==> src/rtl/gray_pkg.sv <==
// Shared Gray-code helpers: width-generic conversions over a 32-bit carrier.
package gray_pkg;

  localparam int unsigned MAX_WIDTH = 32;

  function automatic logic [MAX_WIDTH-1:0] bin2gray(input logic [MAX_WIDTH-1:0] b);
    return b ^ (b >> 1);
  endfunction

  // Upper bits of a narrower value are zero, so the MSB-down XOR chain stays correct.
  function automatic logic [MAX_WIDTH-1:0] gray2bin(input logic [MAX_WIDTH-1:0] g);
    logic [MAX_WIDTH-1:0] b;
    b = '0;
    b[MAX_WIDTH-1] = g[MAX_WIDTH-1];
    for (int i = MAX_WIDTH - 2; i >= 0; i--) begin
      b[i] = b[i+1] ^ g[i];
    end
    return b;
  endfunction

  function automatic logic [MAX_WIDTH-1:0] maxv(input int unsigned w);
    logic [MAX_WIDTH-1:0] m;
    m = '0;
    for (int unsigned i = 0; i < MAX_WIDTH; i++) begin
      if (i < w) m[i] = 1'b1;
    end
    return m;
  endfunction

endpackage

==> src/rtl/gray_conv.sv <==
// Combinational Gray converter: i_dir=1 maps binary->Gray, i_dir=0 maps Gray->binary.
module gray_conv
  import gray_pkg::*;
#(
  parameter int unsigned WIDTH = 4
) (
  input  logic             i_dir,
  input  logic [WIDTH-1:0] i_val,
  output logic [WIDTH-1:0] o_val_c
);

  logic [MAX_WIDTH-1:0] w_wide;

  always_comb begin
    w_wide = MAX_WIDTH'(i_val);
    if (i_dir) begin
      o_val_c = WIDTH'(bin2gray(w_wide));
    end else begin
      o_val_c = WIDTH'(gray2bin(w_wide));
    end
  end

endmodule

==> src/rtl/gray_counter_n.sv <==
// Registered up/down Gray counter with binary/Gray parallel load, wrap or saturate.
module gray_counter_n
  import gray_pkg::*;
#(
  parameter int unsigned      WIDTH     = 4,
  parameter bit               WRAP      = 1'b1,
  parameter logic [WIDTH-1:0] RESET_VAL = '0
) (
  input  logic             clk,
  input  logic             rst_n,
  input  logic             en,
  input  logic             up,
  input  logic             load,
  input  logic             ld_gray,
  input  logic [WIDTH-1:0] load_val,
  output logic [WIDTH-1:0] bin,
  output logic [WIDTH-1:0] gray,
  output logic             tc,
  output logic             ovf
);

  localparam logic [WIDTH-1:0] MAXV      = WIDTH'(maxv(WIDTH));
  localparam logic [WIDTH-1:0] RESET_GRY = WIDTH'(bin2gray(MAX_WIDTH'(RESET_VAL)));

  logic [WIDTH-1:0] r_bin;
  logic [WIDTH-1:0] r_gray;
  logic             r_ovf;

  logic [WIDTH-1:0] w_ld_bin;
  logic [WIDTH-1:0] w_nxt_bin;
  logic [WIDTH-1:0] w_nxt_gray;
  logic             w_nxt_ovf;
  logic             w_at_top;
  logic             w_at_bot;

  gray_conv #(.WIDTH(WIDTH)) u_load_conv (
    .i_dir   (1'b0),
    .i_val   (load_val),
    .o_val_c (w_ld_bin)
  );

  // Gray register is fed from the next binary value, so the pins never see decode glitches.
  gray_conv #(.WIDTH(WIDTH)) u_next_conv (
    .i_dir   (1'b1),
    .i_val   (w_nxt_bin),
    .o_val_c (w_nxt_gray)
  );

  assign w_at_top = (r_bin == MAXV);
  assign w_at_bot = (r_bin == '0);

  // Next state: load beats count beats hold.
  always_comb begin
    w_nxt_bin = r_bin;
    w_nxt_ovf = 1'b0;
    if (load) begin
      w_nxt_bin = ld_gray ? w_ld_bin : load_val;
    end else if (en) begin
      if (up) begin
        if (w_at_top) begin
          w_nxt_ovf = 1'b1;
          w_nxt_bin = WRAP ? '0 : r_bin;
        end else begin
          w_nxt_bin = r_bin + WIDTH'(1);
        end
      end else begin
        if (w_at_bot) begin
          w_nxt_ovf = 1'b1;
          w_nxt_bin = WRAP ? MAXV : r_bin;
        end else begin
          w_nxt_bin = r_bin - WIDTH'(1);
        end
      end
    end
  end

  always_ff @(posedge clk or negedge rst_n) begin
    if (!rst_n) begin
      r_bin  <= RESET_VAL;
      r_gray <= RESET_GRY;
      r_ovf  <= 1'b0;
    end else begin
      r_bin  <= w_nxt_bin;
      r_gray <= w_nxt_gray;
      r_ovf  <= w_nxt_ovf;
    end
  end

  assign bin  = r_bin;
  assign gray = r_gray;
  assign ovf  = r_ovf;
  assign tc   = up ? w_at_top : w_at_bot;

endmodule

==> config.mk <==
export PLATFORM = asap7
export DESIGN_NAME = gray_counter_n
export DESIGN_NICKNAME = d
export VERILOG_FILES = /design/src/rtl/gray_pkg.sv /design/src/rtl/gray_conv.sv /design/src/rtl/gray_counter_n.sv
export SDC_FILE = /design/constraint.sdc
export NUM_CORES = 1
export LEC_CHECK = 0
export BUFFER_PORTS_ARGS = -buffer_cell BUFx2_ASAP7_75t_R
export CAP_MARGIN = 20
export CORE_AREA = 1 1 7 7.2
export CORNER = BC
export DETAILED_ROUTE_END_ITERATION = 12
export DIE_AREA = 0 0 8 8.2
export GPL_ROUTABILITY_DRIVEN = 0
export MAX_ROUTING_LAYER = M5
export RECOVER_POWER = 100
export SLEW_MARGIN = 40
export SYNTH_ARGS = -nofsm -noshare
export SYNTH_HDL_FRONTEND = slang
export SYNTH_SLANG_ARGS = --single-unit
==> constraint.sdc <==
# times in ps, capacitances in fF
create_clock -name clk -period 350 [get_ports clk]
set_clock_uncertainty 20 [all_clocks]
set_input_delay 35 -clock clk [delete_from_list [all_inputs] [get_ports clk]]
set_output_delay 35 -clock clk [all_outputs]
set_load 2 [all_outputs]
Yosys cells after proc, flatten, opt, wreduce, memory -nomap -nowiden --
Cells that the tools add are included.
Word-level totals: bits in registers 9, input port bits 10, output and inout bits 10, word-level logic and storage cells 23
Cells by class: $add $sub $neg 2, eq/ne operators 1, muxes and demuxes 12, bitwise logic cells 4, reductions and logical operators 1
Operators with widths (count):
- 4-bit two-way mux | 5
- 1-bit two-way mux | 6
- 4-bit by 1-bit adder with 4-bit output (second input constant) | 1
- 4-bit equality test (second input constant) | 1
- 4-bit logical NOT | 1
- 4-bit by 1-bit subtractor with 4-bit output (second input constant) | 1
- 4-bit by 3-bit XOR with 4-bit output | 1
- 3-bit two-way mux | 1
- 1-bit XOR | 3

Longest topological paths before layout --
Gate-level depths: netlist of the first run.
depth after elaboration 6, mapped depth 7, mapped depth without buffers 5

Modules after synthesis --
Synthesis of the first run repeated with hierarchy kept, for this count alone.
Unflattened totals: cell total of the unflattened synthesis 74, area, all modules 9.871 µm²
Modules (own cells, without submodules):
- gray_counter_n | instances 1, cells an instance 56, area each 7.538 µm², seq. area each 3.412 µm²
- gray_conv | instances 2, cells an instance 9, area each 1.166 µm², seq. area each 0.000 µm²

Worst setup path before layout of the first run --
OpenSTA, ideal clock, no wires.
path type reg-to-reg, start point register r_bin[0] (netlist: bin[0]), end point register r_gray[0] (netlist: gray[0]), setup time 15.3 ps, arrival 161.5 ps, required time 314.7 ps, path slack 153.2 ps, cell stages (with the launch flop) 7, path buffers 1, period minus slack after synthesis 196.8 ps, cells stage by stage DFFASRHQNx1 XOR2x1 AND2x2 XNOR2x1 OA211x2 BUFx6f XNOR2x1
On the way: word-level cells in the longest chain between the ends 6, elaborated cells on any way between the ends 10, those cells by class 2 x add/sub; 1 x eq/ne; 5 x mux; 1 x bitwise; 1 x reduce/logical
RTL lines:
- from (decl) | RTL line gray_counter_n.sv:25 | logic [WIDTH-1:0] r_bin;
- from (signal assigned) | RTL line gray_counter_n.sv:83 | r_bin <= w_nxt_bin;
- 4-bit by 1-bit subtractor with 4-bit output, or another cell as far along | RTL line gray_counter_n.sv:71 | w_nxt_bin = r_bin - WIDTH'(1);
- 4-bit two-way mux, on equally long branches | RTL line gray_counter_n.sv:67, gray_counter_n.sv:60
- 4-bit two-way mux * | RTL line gray_counter_n.sv:59 | if (up) begin
- 4-bit two-way mux * | RTL line gray_counter_n.sv:58 | end else if (en) begin
- 4-bit two-way mux * | RTL line gray_counter_n.sv:56 | if (load) begin
- net u_next_conv.i_val[1] | RTL line gray_conv.sv:8 | input logic [WIDTH-1:0] i_val,
- 4-bit by 3-bit XOR with 4-bit output * | RTL line gray_pkg.sv:7 | return b ^ (b >> 1);
- net u_next_conv.o_val_c[0] | RTL line gray_conv.sv:9 | output logic [WIDTH-1:0] o_val_c
- to (signal assigned) | RTL line gray_counter_n.sv:84 | r_gray <= w_nxt_gray;
- to (decl) | RTL line gray_counter_n.sv:26 | logic [WIDTH-1:0] r_gray;
Mark *: on every way through the listed nets, which the timed path passes. The rest lies on a longest branch.

Worst setup path after layout of the first run --
start point register r_bin[0] (netlist: bin[0]), end point output tc
On the way: word-level cells in the longest chain between the ends 2, elaborated cells on any way between the ends 3, those cells by class 1 x eq/ne; 1 x mux; 1 x reduce/logical
RTL lines:
- 4-bit equality test / 4-bit logical NOT (equally long branches) | RTL line gray_counter_n.sv:49, gray_counter_n.sv:50
- 1-bit two-way mux * | RTL line gray_counter_n.sv:92 | assign tc = up ? w_at_top : w_at_bot;
- to (decl) | RTL line gray_counter_n.sv:18 | output logic tc,
Mark *: on every way between the ends. The rest lies on a longest branch, timed or not.

==> results of run 1 <==
## through the flow
stage | cell area [um^2] | power, uW
2_1_floorplan | 9.317 | 98.10
3_3_place_gp | 11.53 | 110.6
3_5_place_dp | 11.53 | 111.0
4_1_cts | 11.90 | 133.8
5_1_grt | 11.78 | 136.9
6_report | 11.78 | 131.4
## worst max path at each step
stage	startpoint	to	slack, ps	depth (start not counted)
after detailed placement	bin[0]	gray[0]	154	5
after global routing	bin[0]	tc	120	4
after global placement	bin[0]	gray[0]	155	5
final	bin[0]	tc	125	4
after floorplan	bin[0]	gray[0]	153	6
after CTS	bin[0]	tc	124	4
## area by class of cell
| cell class | instances | area [um^2] |
|---|---|---|
| Clock buffer | 3 | 0.2187 |
| Tap cell | 44 | 1.283 |
| Fill cell | 185 | 23.50 |
| Timing Repair Buffer | 21 | 1.531 |
| Multi-Input combinational cell | 39 | 4.578 |
| Tie cell | 8 | 0.3499 |
| Sequential cell | 8 | 3.033 |
| Inverter | 15 | 0.7873 |
## synthesized netlist by cell type, drive strengths merged, types with 2 or more instances
cell	instances	share of area, %
XOR2	4	7.8
OAI21	3	3.9
AND3	5	6.1
NAND2	2	1.9
DFFASRHQN	8	34
AO21	4	3.9
AND4	4	5.2
AND2	3	2.9
INV	15	8.7
OR4	2	2.3
OA211	2	2.6
BUF	4	5.0
XNOR2	4	7.4
## metal layers
layer	vias to the layer above	GRT usage (%)	routed length, um	share of wire [%]
M1	253	-	-	-
M3	29	6.109	76	48
M4	8	1.290	9	5.7
M5	0	1.520	7	4.4
M6	0	-	0	0
M2	320	7.079	63	40
M7	-	-	0	0
## cell usage in the layout (no fill, tap or decap), drive strengths merged, types with 2 or more instances in the layout
cell type / n
XNOR2: 4
INV: 15
TIEHI: 8
OR4: 2
OAI21: 3
NAND2: 2
AND3: 5
AO21: 4
XOR2: 4
AND4: 4
BUF: 24
DFFASRHQN: 8
AND2: 3
OA211: 2
## power groups by stage
stage	logic, uW	registers, uW	clock network, uW
2_1_floorplan	49.0	49.1	0
3_3_place_gp	61.0	49.6	0
3_5_place_dp	61.3	49.7	0
4_1_cts	61.9	49.1	22.8
5_1_grt	63.3	49.5	24.0
6_report	60.1	49.0	22.4
## sequential cells by signal, summed over array words and instances, names as in the netlist
| register | count |
|---|---|
| bin | 4 |
| gray | 3 |
| ovf | 1 |
## cells by family (layout without fill, tap and decap cells)
logic type | count (synthesis) | after routing
DFF | 8 | 8
buffers and inverters | 19 | 39
other | 1 | 8
xor gates and xnor gates | 8 | 8
AOI/OAI and AO/OA | 11 | 11
and+or+nand+nor | 20 | 20
==> impl_metrics.toml, run 1 <==
[outcome]
status = "finished, final reports clean"

[worst_hold_path]
hp-start = "en"
whs_endpoint = "ovf"
hold_class = "input pin to flip-flop"
holdPathStages = 2

[critical_path]
critical_path_launch_point_type = "flip-flop"
critPathTopFamily = "flip-flops"
timing.setup.critical_path_class = "flip-flop to primary output"
rr_worst_depth = 5
worstSetupEndpointType = "primary output"
highest_fanout_seen_on_the_critical_path = 5
slowest_stage_cell_cp = "DFFASRHQNx1"
timing.critical_path.cells = "AND4x2 -> AND2x2 -> AO21x1 -> BUFx2"
r2r_start = "bin[0]"
slowest_delay_ps = 62
crit-reg2reg-capture = "gray[0]"
worst-path-buf-inv = 1
timing.critical_path.required_ps = 295
cp_data_arrival_time_ps = 170
timing.reg2reg.setup_slack_ps = 153

[placement]
io_buffers = 19
number_of_cells_in_the_design_after_placement = 133
hpwl_um = 135.2
preCtsSetupSlack_ps = 153.7

[power]
power.sequential.fraction_pct = 37.3
vdd_ir_drop_max_uv = 1642
clkPwrFrac_pct = 17.0
switching_share_pct = 36.28
comb_power_share_pct = 45.7
power_density_nw_per_um2 = 11150
power.leakage_uw = 0.005894
internal_power_uw = 83.72
power.switching_uw = 47.67

[floorplan]
die-width_um = 8
core.rowCount = 22
die_h_um = 8.200
io-pin-count = 20
design.core.area_um2 = 35.28
die-area_um2 = 65.60
floorplan.initialDensity_pct = 25.54

[timing]
fin_setup_tns_ps = 0
fmax_mhz = 4440
hold-worst-slack_ps = 4.552
timing.final.crit_share_pct = 64.35
final_max_slew_viol_count = 0
tightestPinTransition_ps = 55.41
min_clock_period_post_route_ps = 225.2
timing_hold_violations_final = 0
slew_headroom_pct = 82.68
fin_ws_ps = 124.8
grt_setup_unrepaired = "no"
finalSetupViolations = 0

[drt]
drtPass1Iterations = 2
post_drt_via_cell_ratio = 4.420
antenna_violating_nets_post_route = 0
detail_route.iter0.violations = 5
wire_per_inst_um = 1.145
vias = 610
drcViolationCount = 0
drt_wl_total_um = 158

[clock_tree]
cts_buffer_depth = 2
post-cts-setup-buffers = 0
cts-root-buf = "BUFx2"
cts_hold_buf = 2
ctsHtreeMaxLevel = 1
insertion_delay_ps = 27
cts_inserted_buffers = 3
clock_sinks = 8
cts_repair_resized_insts = 0
worst_setup_hold_path_clk_slew_ps = 11
cts_tree = "built"

[global_routing]
grt-ovfl-total = 0
grt_usage_pct = 4.240
grt_max_degree = 11
via_count_of_the_first_global_routing_pass = 613
global_route_wire_length_before_repair_um = 266

[synth]
yosys_register_bits = 8
syn_area_um2 = 9.010
synth.distinct_cells = 26
synth-compound-area-share_pct = 13.43
post_synth.cell_area_avg_um2 = 0.1345
post_synth_xor_area_fraction_pct = 15.21
synthFlopType = "DFFASRHQNx1"
yosysSeqAreaShare_pct = 33.66
synthesis.instances = 67
ys_warn_count = 1
yosys.area_share.adder_pct = 0
synthSimpleGateAreaFrac_pct = 23.46
combinational_family_with_the_most_area_after_synthesis = "simple AND/OR/NAND/NOR gates"
synth_async_sr_flop_share_pct = 100.0

[final_layout]
fin_nets = 106
n_antenna_cell = 0
final_cell_utilization_of_the_core_pct = 33.39
finish.cell_count_without_fillers = 138
area_growth_syn_to_layout_pct = 30.75
post_route_cells_drive_above_1_share_pct = 40.43

[flow_run]
drv.max_cap_violation_count = 0
Power figures use the tool's default switching activity.
==> run 2: changes to the inputs <==
Settings changed: ABC_AREA set to 1, CORE_AREA 1 1 7 7.2 to 1 1 7.4 7.6, DIE_AREA 0 0 8 8.2 to 0 0 8.4 8.6.
Clock period 350 ps to 210 ps, I/O delays scaled along.
==> run 2 against run 1 <==
Sequential power rose by 38%. Worst hold slack worse by 3.7 ps. Via count up 12%. Total power grew 63%. Cell count grew 16%. Sequential cell count stayed put.
==> impl_metrics.toml, run 2 <==
[clock_tree]
ctsHtreeMaxLevel = 1
insertion_delay_ps = 27
worst_setup_hold_path_clk_slew_ps = 11
cts_tree = "built"
cts-root-buf = "BUFx2"
cts_inserted_buffers = 3
cts_buffer_depth = 2
clock_sinks = 8
post-cts-setup-buffers = 0

[floorplan]
core.rowCount = 24
die_h_um = 8.600
design.core.area_um2 = 41.29
io-pin-count = 20
floorplan.initialDensity_pct = 24.61
die-width_um = 8.400
die-area_um2 = 72.24

[power]
power.switching_uw = 84.45
comb_power_share_pct = 51.1
internal_power_uw = 129.7
power.sequential.fraction_pct = 31.7
power.leakage_uw = 0.006618
clkPwrFrac_pct = 17.2
power_density_nw_per_um2 = 15610
vdd_ir_drop_max_uv = 1989
switching_share_pct = 39.44

[global_routing]
grt_max_degree = 9
via_count_of_the_first_global_routing_pass = 741
grt-ovfl-total = 0
grt_usage_pct = 4.219
global_route_wire_length_before_repair_um = 292

[synth]
syn_area_um2 = 10.16
synth_async_sr_flop_share_pct = 100.0
yosys.area.top_type_share_pct = 29.84
ys_warn_count = 1
synthFlopType = "DFFASRHQNx1"
synth_common_cells = "14 x INVx1, 11 x AOI21x1, 8 x DFFASRHQNx1"
synth.distinct_cells = 26
synth.most_common_cell = "INVx1"
synthesis.instances = 75
yosys-top-cells-area = "DFFASRHQNx1 30%, AOI21x1 13%, INVx1 6.0%"
yosysSeqAreaShare_pct = 29.84
yosys_register_bits = 8
post_synth.cell_area_avg_um2 = 0.1355
synth.largest_area_cell = "DFFASRHQNx1"

[final_layout]
fin_nets = 124
area_growth_syn_to_layout_pct = 35.01
max_ffs_per_register = 4
post_route_cells_drive_above_1_share_pct = 41.96
most-common-layout-cells = "31 x BUFx2, 15 x INVx1, 11 x AOI21x1, 8 x DFFASRHQNx1, 8 x TIEHIx1"
layout_commonest_cell = "BUFx2"
final_cell_utilization_of_the_core_pct = 33.23
fill_cells = 221
n_antenna_cell = 0

[drt]
detail_route.iter0.violations = 7
drt_wl_total_um = 161
drcViolationCount = 0
post_drt_via_cell_ratio = 4.288
drtPass1Iterations = 2
vias = 686
antenna_violating_nets_post_route = 0
wire_per_inst_um = 1.006

[critical_path]
critical_path_launch_point_type = "flip-flop"
cp_data_arrival_time_ps = 162
highest_fanout_seen_on_the_critical_path = 7
timing.critical_path.required_ps = 169
worstSetupEndpointType = "primary output"
timing.setup.critical_path_class = "flip-flop to primary output"

[outcome]
status = "finished, final reports clean"

[placement]
io_buffers = 19
hpwl_um = 148.1

[timing]
timing.final.crit_share_pct = 96.47
timing_hold_violations_final = 0
tightestPinTransition_ps = 38.69
slew_headroom_pct = 87.91
fmax_mhz = 4936
min_clock_period_post_route_ps = 202.6
finalSetupViolations = 0
grt_setup_unrepaired = "no"
fin_setup_tns_ps = 0
final_max_slew_viol_count = 0

[worst_hold_path]
hold_class = "input pin to flip-flop"

[flow_run]
drv.max_cap_violation_count = 0
run 2: cell types whose count changed in the layout (fill, tap and decap cells not counted), moves of 3 or more:
| cell | before | now |
|---|---|---|
| AOI21x1 | 0 | 11 |
| BUFx2 | 24 | 31 |
| AND3x1 | 5 | 1 |
| AND4x2 | 4 | 0 |
| NAND2x2 | 0 | 4 |
| NOR2x1 | 1 | 5 |
| NAND2x1 | 2 | 5 |
| XOR2x1 | 4 | 1 |
run 2: final timing paths:
| kind | startpoint | end | slack (ps) | depth (start not counted) |
|---|---|---|---|---|
| worst min register to register | bin[3] | gray[2] | 42 | 3 |
| worst max-delay path | bin[1] | tc | 7 | 6 |
| min in group asynchronous | rst_n | gray[1] | 4 | 4 |
| max in group asynchronous | rst_n | gray[2] | 154 | 4 |
| worst max register to register | bin[0] | gray[0] | 15 | 7 |
| worst min-delay path | en | ovf | 0.8 | 3 |
run 2: repair_timing:
action | in CTS | in global routing
endpoints found under the setup margin | 0 | 0
hold endpoints to repair | 13 | 0
resized for setup | 0 | 0
hold buffers | 9 | 0
run 2: cells by family (layout without fill, tap and decap cells):
family | after synthesis | count (layout) | share of synthesized area (%)
and+or+nand+nor | 20 | 20 | 21.66
AOI/OAI and AO/OA | 21 | 21 | 22.53
buffers and inverters | 21 | 51 | 18.94
other | 1 | 8 | 0.4304
xor gates and xnor gates | 4 | 4 | 6.600
DFF | 8 | 8 | 29.84
run 2: area by class of cell:
type,instances,area [um^2],area share [%]
Tap cell,48,1.400,10.20
Inverter,18,1.225,8.927
Tie cell,8,0.3499,2.550
Timing Repair Buffer,30,2.333,17.00
Multi-Input combinational cell,45,5.161,37.62
Clock buffer,3,0.2187,1.594
Sequential cell,8,3.033,22.10
run 2: stage by stage:
step / hold WS, ps / total power, uW / instances / cell area (um^2) / worst slack (ps)
6_report: 0.8284 / 214.1 / 160 / 13.72 / 7.422
5_1_grt: 0.6101 / 223.2 / 160 / 13.72 / 1.191
4_1_cts: 0.4369 / 218.9 / 160 / 13.82 / 6.343
3_5_place_dp: 6.115 / 177.3 / 148 / 12.95 / 24.16
3_3_place_gp: 6.081 / 176.7 / 148 / 12.95 / 25.13
2_1_floorplan: -15.90 / 156.6 / 82 / 10.47 / 26.05
run 2: routing by layer:
layer / wire (um) / global-route usage (%) / share of wire [%]
M2: 56 / 6.237 / 35
M3: 86 / 6.698 / 53
M4: 10 / 0.7101 / 6.2
M5: 8 / 2.103 / 5.0
M6: 0 / - / 0
M7: 0 / - / 0
run 2: power groups by stage:
stage	Combinational (uW)	Clock, uW	Sequential, uW
after floorplan	87.6	0	69.0
after global placement	108	0	68.9
after detailed placement	108	0	69.0
after CTS	113	37.5	68.1
after global routing	115	39.7	68.5
final	109	36.9	67.8
run 2: worst max-delay path, stage by stage, from the launching register on:
cell	delay, ps
DFFASRHQNx1	42
BUFx6f	21
NAND2x2	13
NOR2x2	9
NAND2x1	15
AOI22x1	12
BUFx2	19
==> run 3: changes to the inputs <==
Settings changed: ABC_AREA 1 to unset, CORE_AREA 1 1 7.4 7.6 to 1 1 7 7.2, DIE_AREA 0 0 8.4 8.6 to 0 0 8 8.2.
==> run 3 against run 2 <==
Maximum frequency shrank 0.29%. First-iteration DRC count rose to 3.4 times the previous value. Count of clock-buffer cells in the layout is the same. Die area decreased by 9.2%. Worst hold slack improved by 2.8 ps. Critical path type unchanged.
==> impl_metrics.toml, run 3 (same netlist as run 1, synthesis figures left out) <==
[timing]
slew_headroom_pct = 88.01
timing_hold_violations_final = 0
hold-worst-slack_ps = 3.659
fin_setup_tns_ps = 0
timing.final.crit_share_pct = 96.75
tightestPinTransition_ps = 38.36
final_max_slew_viol_count = 0
finalSetupViolations = 0
grt_setup_unrepaired = "no"
fmax_mhz = 4922
min_clock_period_post_route_ps = 203.2

[power]
internal_power_uw = 147.2
comb_power_share_pct = 50.4
vdd_ir_drop_max_uv = 2614
power.switching_uw = 82.62
power.sequential.fraction_pct = 32.9
clkPwrFrac_pct = 16.6
power_density_nw_per_um2 = 18700
power.leakage_uw = 0.006286
switching_share_pct = 35.95

[floorplan]
die-area_um2 = 65.60
design.core.area_um2 = 35.28
floorplan.initialDensity_pct = 25.54
die_h_um = 8.200
core.rowCount = 22
io-pin-count = 20
die-width_um = 8

[drt]
top_signal_layer_used = "M5"
m3RoutedLength_um = 79
dr_wl_m4_um = 8
antenna_violating_nets_post_route = 0
route.layer.m2.wl_um = 67
detail_route.iter0.violations = 24
drtPass1Iterations = 2
vias = 635
post_drt_via_cell_ratio = 4.441
drcViolationCount = 0
wire_per_inst_um = 1.140
drt_wl_total_um = 163

[critical_path]
worstSetupEndpointType = "primary output"
worstSetupStartpoint = "bin[0]"
cp_data_arrival_time_ps = 162
timing.critical_path.required_ps = 169
critical_path_launch_point_type = "flip-flop"
timing.setup.critical_path_class = "flip-flop to primary output"
highest_fanout_seen_on_the_critical_path = 4
r2r_start = "bin[1]"

[global_routing]
global_route_wire_length_before_repair_um = 291
grt_max_degree = 11
grt_usage_pct = 4.598
grt-ovfl-total = 0
via_count_of_the_first_global_routing_pass = 665

[clock_tree]
cts-root-buf = "BUFx2"
cts_inserted_buffers = 3
cts_repair_resized_insts = 0
ctsHtreeMaxLevel = 1
insertion_delay_ps = 27
worst_setup_hold_path_clk_slew_ps = 11
cts_buffer_depth = 2
cts_tree = "built"
clock_sinks = 8

[placement]
hpwl_um = 135.3
io_buffers = 19

[final_layout]
fin_nets = 111
post_route_cells_drive_above_1_share_pct = 43.43
most-common-layout-cells = "27 x BUFx2, 13 x INVx1, 8 x DFFASRHQNx1, 8 x TIEHIx1, 5 x AND3x1"
layout_commonest_cell = "BUFx2"
max_ffs_per_register = 4
n_antenna_cell = 0
final_cell_utilization_of_the_core_pct = 34.83
area_growth_syn_to_layout_pct = 36.41

[outcome]
status = "finished, final reports clean"

[flow_run]
drv.max_cap_violation_count = 0

[worst_hold_path]
hold_class = "input pin to async pin"
run 3: worst paths after layout:
path / to / slack, ps / cells past startpoint
worst min register to register: ovf / 52 / 3
worst min-delay path: bin[1] / 4 / 4
max in group asynchronous: bin[3] / 154 / 4
min in group clk: ovf / 4 / 3
worst max register to register: gray[1] / 16 / 6
worst max-delay path: tc / 7 / 5
run 3: area by class of cell:
cell class,instances,area (um^2)
clock buffers,3,0.2187
well taps,44,1.283
inverters,15,0.7873
repair buffers,26,2.041
flip-flops and latches,8,3.033
multi-input cells,39,4.578
fillers,210,22.99
tie cells,8,0.3499
run 3: critical path, stage by stage, from the launching register on:
cell         delay, ps
DFFASRHQNx1         46
BUFx6f              19
INVx5                5
AND4x2              29
AO21x1              17
BUFx2               16
run 3: power groups by stage:
stage          Sequential, uW  Combinational [uW]  Clock, uW
3_5_place_dp             83.3                 102          0
3_3_place_gp             82.9                 102          0
4_1_cts                  75.8                 120       38.7
5_1_grt                  76.5                 122       40.7
2_1_floorplan            81.8                81.7          0
6_report                 75.6                 116       38.3
run 3: stage by stage:
| step | cell area [um^2] | total power (uW) | setup WS [ps] | instances |
|---|---|---|---|---|
| floorplan | 9.317 | 163.5 | 13.23 | 74 |
| global placement | 11.53 | 184.5 | 16.12 | 133 |
| detailed placement | 11.53 | 185.1 | 14.59 | 133 |
| CTS | 12.42 | 234.2 | 7.250 | 143 |
| global route | 12.29 | 239.3 | 0.3024 | 143 |
| finish | 12.29 | 229.8 | 6.826 | 143 |
run 3: repair_timing:
item | in CTS | in global routing
hold buffers | 4 | 0
endpoints found under the hold margin | 9 | 0
setup buffers | 3 | 0
endpoints found under the setup margin | 1 | 0
run 3: per-layer routing:
| metal | vias to the layer above | global-route usage (%) |
|---|---|---|
| M4 | 10 | 0.9828 |
| M5 | 0 | 2.247 |
| M3 | 28 | 6.794 |
| M1 | 263 | - |
| M2 | 334 | 7.354 |
| M7 | - | - |
| M6 | 0 | - |
